`config.mk`:
```
export PLATFORM = ihp-sg13g2
export DESIGN_NAME = bcd_counter_sync_n
export DESIGN_NICKNAME = d
export VERILOG_FILES = /design/src/rtl/bcd_counter_sync_n.sv
export SDC_FILE = /design/constraint.sdc
export NUM_CORES = 1
export LEC_CHECK = 0
export ABC_AREA = 0
export BUFFER_PORTS_ARGS = -buffer_cell sg13g2_buf_4
export CELL_PAD_IN_SITES_DETAIL_PLACEMENT = 0
export CELL_PAD_IN_SITES_GLOBAL_PLACEMENT = 1
export CORE_MARGIN = 17
export CORE_UTILIZATION = 45
export DETAILED_ROUTE_END_ITERATION = 10
export PLACE_DENSITY_LB_ADDON = 0.1
export SKIP_LAST_GASP = 1
export SYNTH_ARGS = -nofsm -noshare
export SYNTH_HDL_FRONTEND = slang
export SYNTH_SLANG_ARGS = --single-unit
```
`constraint.sdc`:
```
create_clock -name clk -period 4 [get_ports clk]
set_input_delay 0.8 -clock clk [delete_from_list [all_inputs] [get_ports clk]]
set_output_delay 0.8 -clock clk [all_outputs]
set_load 0.1 [all_outputs]
```
`src/rtl/bcd_counter_sync_n.sv`:
```
// Synchronous multi-digit BCD up/down counter with load, clear and wrap flags.
// Define BCD_COUNTER_SATURATE_EN to hold at the limits instead of wrapping.
module bcd_counter_sync_n #(
  parameter int                  DIGITS = 3,
  parameter logic [4*DIGITS-1:0] INIT   = '0
) (
  input  logic                clk,
  input  logic                reset,
  input  logic                clr,
  input  logic                en,
  input  logic                up_dn,
  input  logic                load,
  input  logic [4*DIGITS-1:0] load_val,
  output logic [4*DIGITS-1:0] count,
  output logic                tc,
  output logic                wrap,
  output logic                load_err
);

`ifdef BCD_COUNTER_SATURATE_EN
  localparam bit SAT = 1'b1;
`else
  localparam bit SAT = 1'b0;
`endif

  if (DIGITS < 1 || DIGITS > 8) begin : g_bad_digits
    $error("bcd_counter_sync_n: DIGITS must be 1..8");
  end

  for (genvar g = 0; g < DIGITS; g++) begin : g_init_chk
    if (INIT[4*g +: 4] > 4'd9) begin : g_bad_init
      $error("bcd_counter_sync_n: INIT nibble is not BCD");
    end
  end

  logic [4*DIGITS-1:0] r_count;
  logic                r_wrap;
  logic                r_load_err;

  logic [4*DIGITS-1:0] w_cnt_nxt;
  logic [4*DIGITS-1:0] w_load_bcd;
  logic [DIGITS-1:0]   w_nine;
  logic [DIGITS-1:0]   w_zero;
  logic                w_cu;
  logic                w_cd;
  logic                w_load_bad;
  logic                w_tc;
  logic [3:0]          w_d;
  logic [3:0]          w_lv;

  // w_cu/w_cd ripple the "all lower digits at limit" condition upward
  always_comb begin
    w_cnt_nxt  = r_count;
    w_load_bcd = '0;
    w_load_bad = 1'b0;
    w_nine     = '0;
    w_zero     = '0;
    w_cu       = 1'b1;
    w_cd       = 1'b1;
    w_d        = '0;
    w_lv       = '0;
    for (int i = 0; i < DIGITS; i++) begin
      w_d       = r_count[4*i +: 4];
      w_nine[i] = (w_d == 4'd9);
      w_zero[i] = (w_d == 4'd0);
      if (up_dn && w_cu) begin
        w_cnt_nxt[4*i +: 4] = w_nine[i] ? 4'd0 : w_d + 4'd1;
      end else if (!up_dn && w_cd) begin
        w_cnt_nxt[4*i +: 4] = w_zero[i] ? 4'd9 : w_d - 4'd1;
      end
      w_cu = w_cu & w_nine[i];
      w_cd = w_cd & w_zero[i];
      w_lv = load_val[4*i +: 4];
      if (w_lv > 4'd9) begin
        w_load_bad = 1'b1;
      end else begin
        w_load_bcd[4*i +: 4] = w_lv;
      end
    end
  end

  assign w_tc = en & (up_dn ? (&w_nine) : (&w_zero));

  always_ff @(posedge clk or posedge reset) begin
    if (reset) begin
      r_count    <= INIT;
      r_wrap     <= 1'b0;
      r_load_err <= 1'b0;
    end else if (clr) begin
      r_count    <= '0;
      r_wrap     <= 1'b0;
      r_load_err <= 1'b0;
    end else if (load) begin
      r_count    <= w_load_bcd;
      r_wrap     <= 1'b0;
      r_load_err <= w_load_bad;
    end else if (en) begin
      if (!(SAT && w_tc)) begin
        r_count <= w_cnt_nxt;
      end
      r_wrap     <= !SAT && w_tc;
      r_load_err <= 1'b0;
    end else begin
      r_wrap     <= 1'b0;
      r_load_err <= 1'b0;
    end
  end

  assign count    = r_count;
  assign tc       = w_tc;
  assign wrap     = r_wrap;
  assign load_err = r_load_err;

endmodule

```
==> key figures <==
Synth
  • Seq cells post-synth: 14
  • Post-synthesis mux area share: 2.24%
  • Net Count, Synth: 212
  • Avg Inst Size Synth: approximately 13 um^2
  • Cells after Synth: 194
  • Xor/xnor share of the synthesized area: 2.39%
  • Simple-gate portion of the synthesized area: between 30% and 40%
  • Library cells used by synthesis: 30
  • Seq/Total Area, Yosys: 28.2%
  • Main synth FF type: dfrbpq_1
  • Syn Std Cell Area: 2430 um^2
  • Synth warn: 1
  • Post-synthesis compound-gate area fraction: 21.4%
  • Combinational family with the most area after synthesis: simple AND/OR/NAND/NOR gates

Floorplan
  • Row Count: 18
  • Die X: approximately 110 um
  • IO Pins: 33
  • Die Y: roughly 110 um
  • Total die area: between 10000 and 15000 um^2
  • Initial Utilization: 49.0%
  • Tap cells: 0
  • Core ar.: 4960 um^2

Placed design
  • Gpl congestion: 0.501
  • Port bufs: 32
  • DP Area: 2850 um^2
  • Dpl hpwl: 4450 um

Job
  • Max Cap Viol: 0

Worst setup path
  • Worst-path cell chain: buf_4, nand3_1, nor4_2, a22oi_1, nor4_2, buf_4
  • CP Class: in2out
  • Worst reg2reg path depth: 6
  • CP startpoint kind: input port
  • Worst Setup SP: up_dn
  • Slowest-stage cell, CP: nor4_2
  • Crit path buf inv count: 2
  • Critical path depth in cells: 6
  • Delay-heaviest family, CP: simple AND/OR/NAND/NOR gates
  • WP data arrival: 1.87 ns
  • Worst reg2reg path startpoint: count[4]
  • Critical Path Max Stage Delay: about 0.32 ns
  • Critical Path RT: 3.20 ns
  • Setup crit end kind: output pin
  • Worst Setup EP: tc
  • R2r setup slk: 2.55 ns
  • FF-to-FF End: count[11]
  • CP Max Fanout: 7

Detailed routing
  • DRC Markers: 0
  • First-pass DRT Iterations: 4
  • Final WL: 5570 um
  • Antenna Nets Post-Route: 0
  • DR vias: 1526
  • WL/cell: 24.0 um
  • Metal3 WL: 2540 um
  • WL Metal4: 244 um
  • Routed vias/inst: ~6.6
  • Length of routed wiring on Metal2: 2780 um
  • Starting DRT DRC Count: 126

Worst hold path
  • Min-delay worst type: reg2reg

Power and ir drop
  • VDD IR max: 0.00115 V
  • Power after layout: 0.000409 W
  • Pleak: 138 nW
  • Power Dens Cells: between 100 and 150 nW/um^2

Global routing
  • First-pass GRT wire length: 9190 um
  • GRT Total Usage: 7.03%
  • Antenna violations before repair: 0
  • Grt total ovfl: 0
  • Number of global-route vias before repair: about 1500
  • Largest net degree at the start of global routing: 9

STA
  • Fin crit period: 2.67 ns
  • Final Setup Violations: 0
  • Setup tns final: 0 ns
  • RSZ-0062 raised after global routing: no
  • Final Max Slew Viols: 0
  • Period utilization: ~67%
  • Hold Violations, Final: 0
  • Max-fanout violation count: 0
  • Relative slew margins: 81.7%
  • Slew @ Worst Pin: 0.458 ns
  • WHS: 0.359 ns
  • Peak Freq: 375 MHz
  • Layout Skew: ~0.0029 ns

Final layout
  • Commonest non-fill, non-tap cells in the layout: buf_4, nor2_1, o21ai_1
  • Commonest non-fill, non-tap cell in the layout: buf_4
  • Proportion of layout cells with a drive suffix above 1: 15.9%
  • Layout area overhead: 18.9%
  • # diodes: 0
  • Fin nets: between 200 and 300
  • Final instance area: 2890 um^2
  • Final core occ: 58.2%
  • # fillers: 312

Clock network
  • H-Tree Depth: 1
  • CTS Buffer Depth: 2
  • Postcts setup bufs: 0
  • CTS tree: done
  • Worst-Skew Late Latency: approximately 0.18 ns
  • Hold buffer count at cts: 0
  • Clk root buf: buf_4
  • Cts bufs inserted: 3
  • CTS Sinks: 14
  • Clock Pin Slew Worst Setup and Hold Paths: 0.05 ns
  • # resized after CTS: 0

Status
  • Run status: complete, no violations
[metal layers]
layer	global-route usage, %	share of wire (%)	vias to the layer above
Metal1	-	-	774
Metal2	18.0	50	704
Metal3	10.9	46	48
Metal4	0.0852	4.4	0
Metal5	0	0	-
[cell type report]
type                       instances  area, um^2  area share (%)
inverter                          15        81.6            2.82
timing repair buffer              49         588            20.3
sequential                        14         686            23.7
multi-input combinational        151        1490            51.6
clock buffer                       3        43.5            1.51
[synth_stat cells (4+ instances only)]
cell type | count | share of area [%]
o21ai_1 | 18 | 6.7
and3_1 | 5 | 2.6
a21oi_1 | 16 | 6.0
nand2b_1 | 6 | 2.2
inv_1 | 15 | 3.4
a221oi_1 | 6 | 3.6
nor4_1 | 4 | 1.8
or2_1 | 5 | 1.9
nor2_1 | 24 | 7.2
nand4_1 | 4 | 1.8
buf_1 | 5 | 1.5
and2_1 | 5 | 1.9
buf_2 | 4 | 1.5
a22oi_1 | 8 | 3.6
nand3_1 | 5 | 1.9
dfrbpq_1 | 14 | 28
nor3_1 | 13 | 4.9
nand2_1 | 13 | 3.9
[registers in the layout, indices dropped and copies added, names as in the netlist]
register	cells
count	12
load_err	1
wrap	1
[worst min path at each step]
stage | from | to | slack [ns] | cells past startpoint
final | count[9] | wrap | 0.36 | 2
after floorplan | count[9] | count[9] | 0.59 | 2
after CTS | count[9] | wrap | 0.37 | 2
after detailed placement | count[9] | wrap | 0.35 | 2
after global placement | count[9] | wrap | 0.35 | 2
after global routing | count[9] | wrap | 0.38 | 2
[through the flow]
| stage | setup WS (ns) | std cells |
|---|---|---|
| after floorplan | 1.11 | 194 |
| after global placement | 1.37 | 229 |
| after detailed placement | 1.32 | 229 |
| after CTS | 1.31 | 232 |
| after global routing | 1.19 | 232 |
| final | 1.33 | 232 |
[where the power goes]
part / internal (W) / switching [W] / total, W
Sequential: 0.000202 / 0.00000784 / 0.000210
Clock: 0.0000278 / 0.0000310 / 0.0000589
Combinational: 0.0000476 / 0.0000931 / 0.000141
Total: 0.000277 / 0.000132 / 0.000409
[worst register-to-register path: stages (launching register included)]
cell and delay [ns]:
dfrbpq_1 0.23, buf_1 0.18, nand2_1 0.15, nor4_2 0.30, mux2_1 0.23, nor4_1 0.17, o21ai_1 0.08
[logic make-up after synthesis]
| logic type | count (synthesis) |
|---|---|
| buffers and inverters | 29 |
| DFF | 14 |
| and+or+nand+nor | 93 |
| muxes | 3 |
| xor gates and xnor gates | 4 |
| AOI/OAI and AO/OA | 51 |
(Power assumes the default switching activity.)
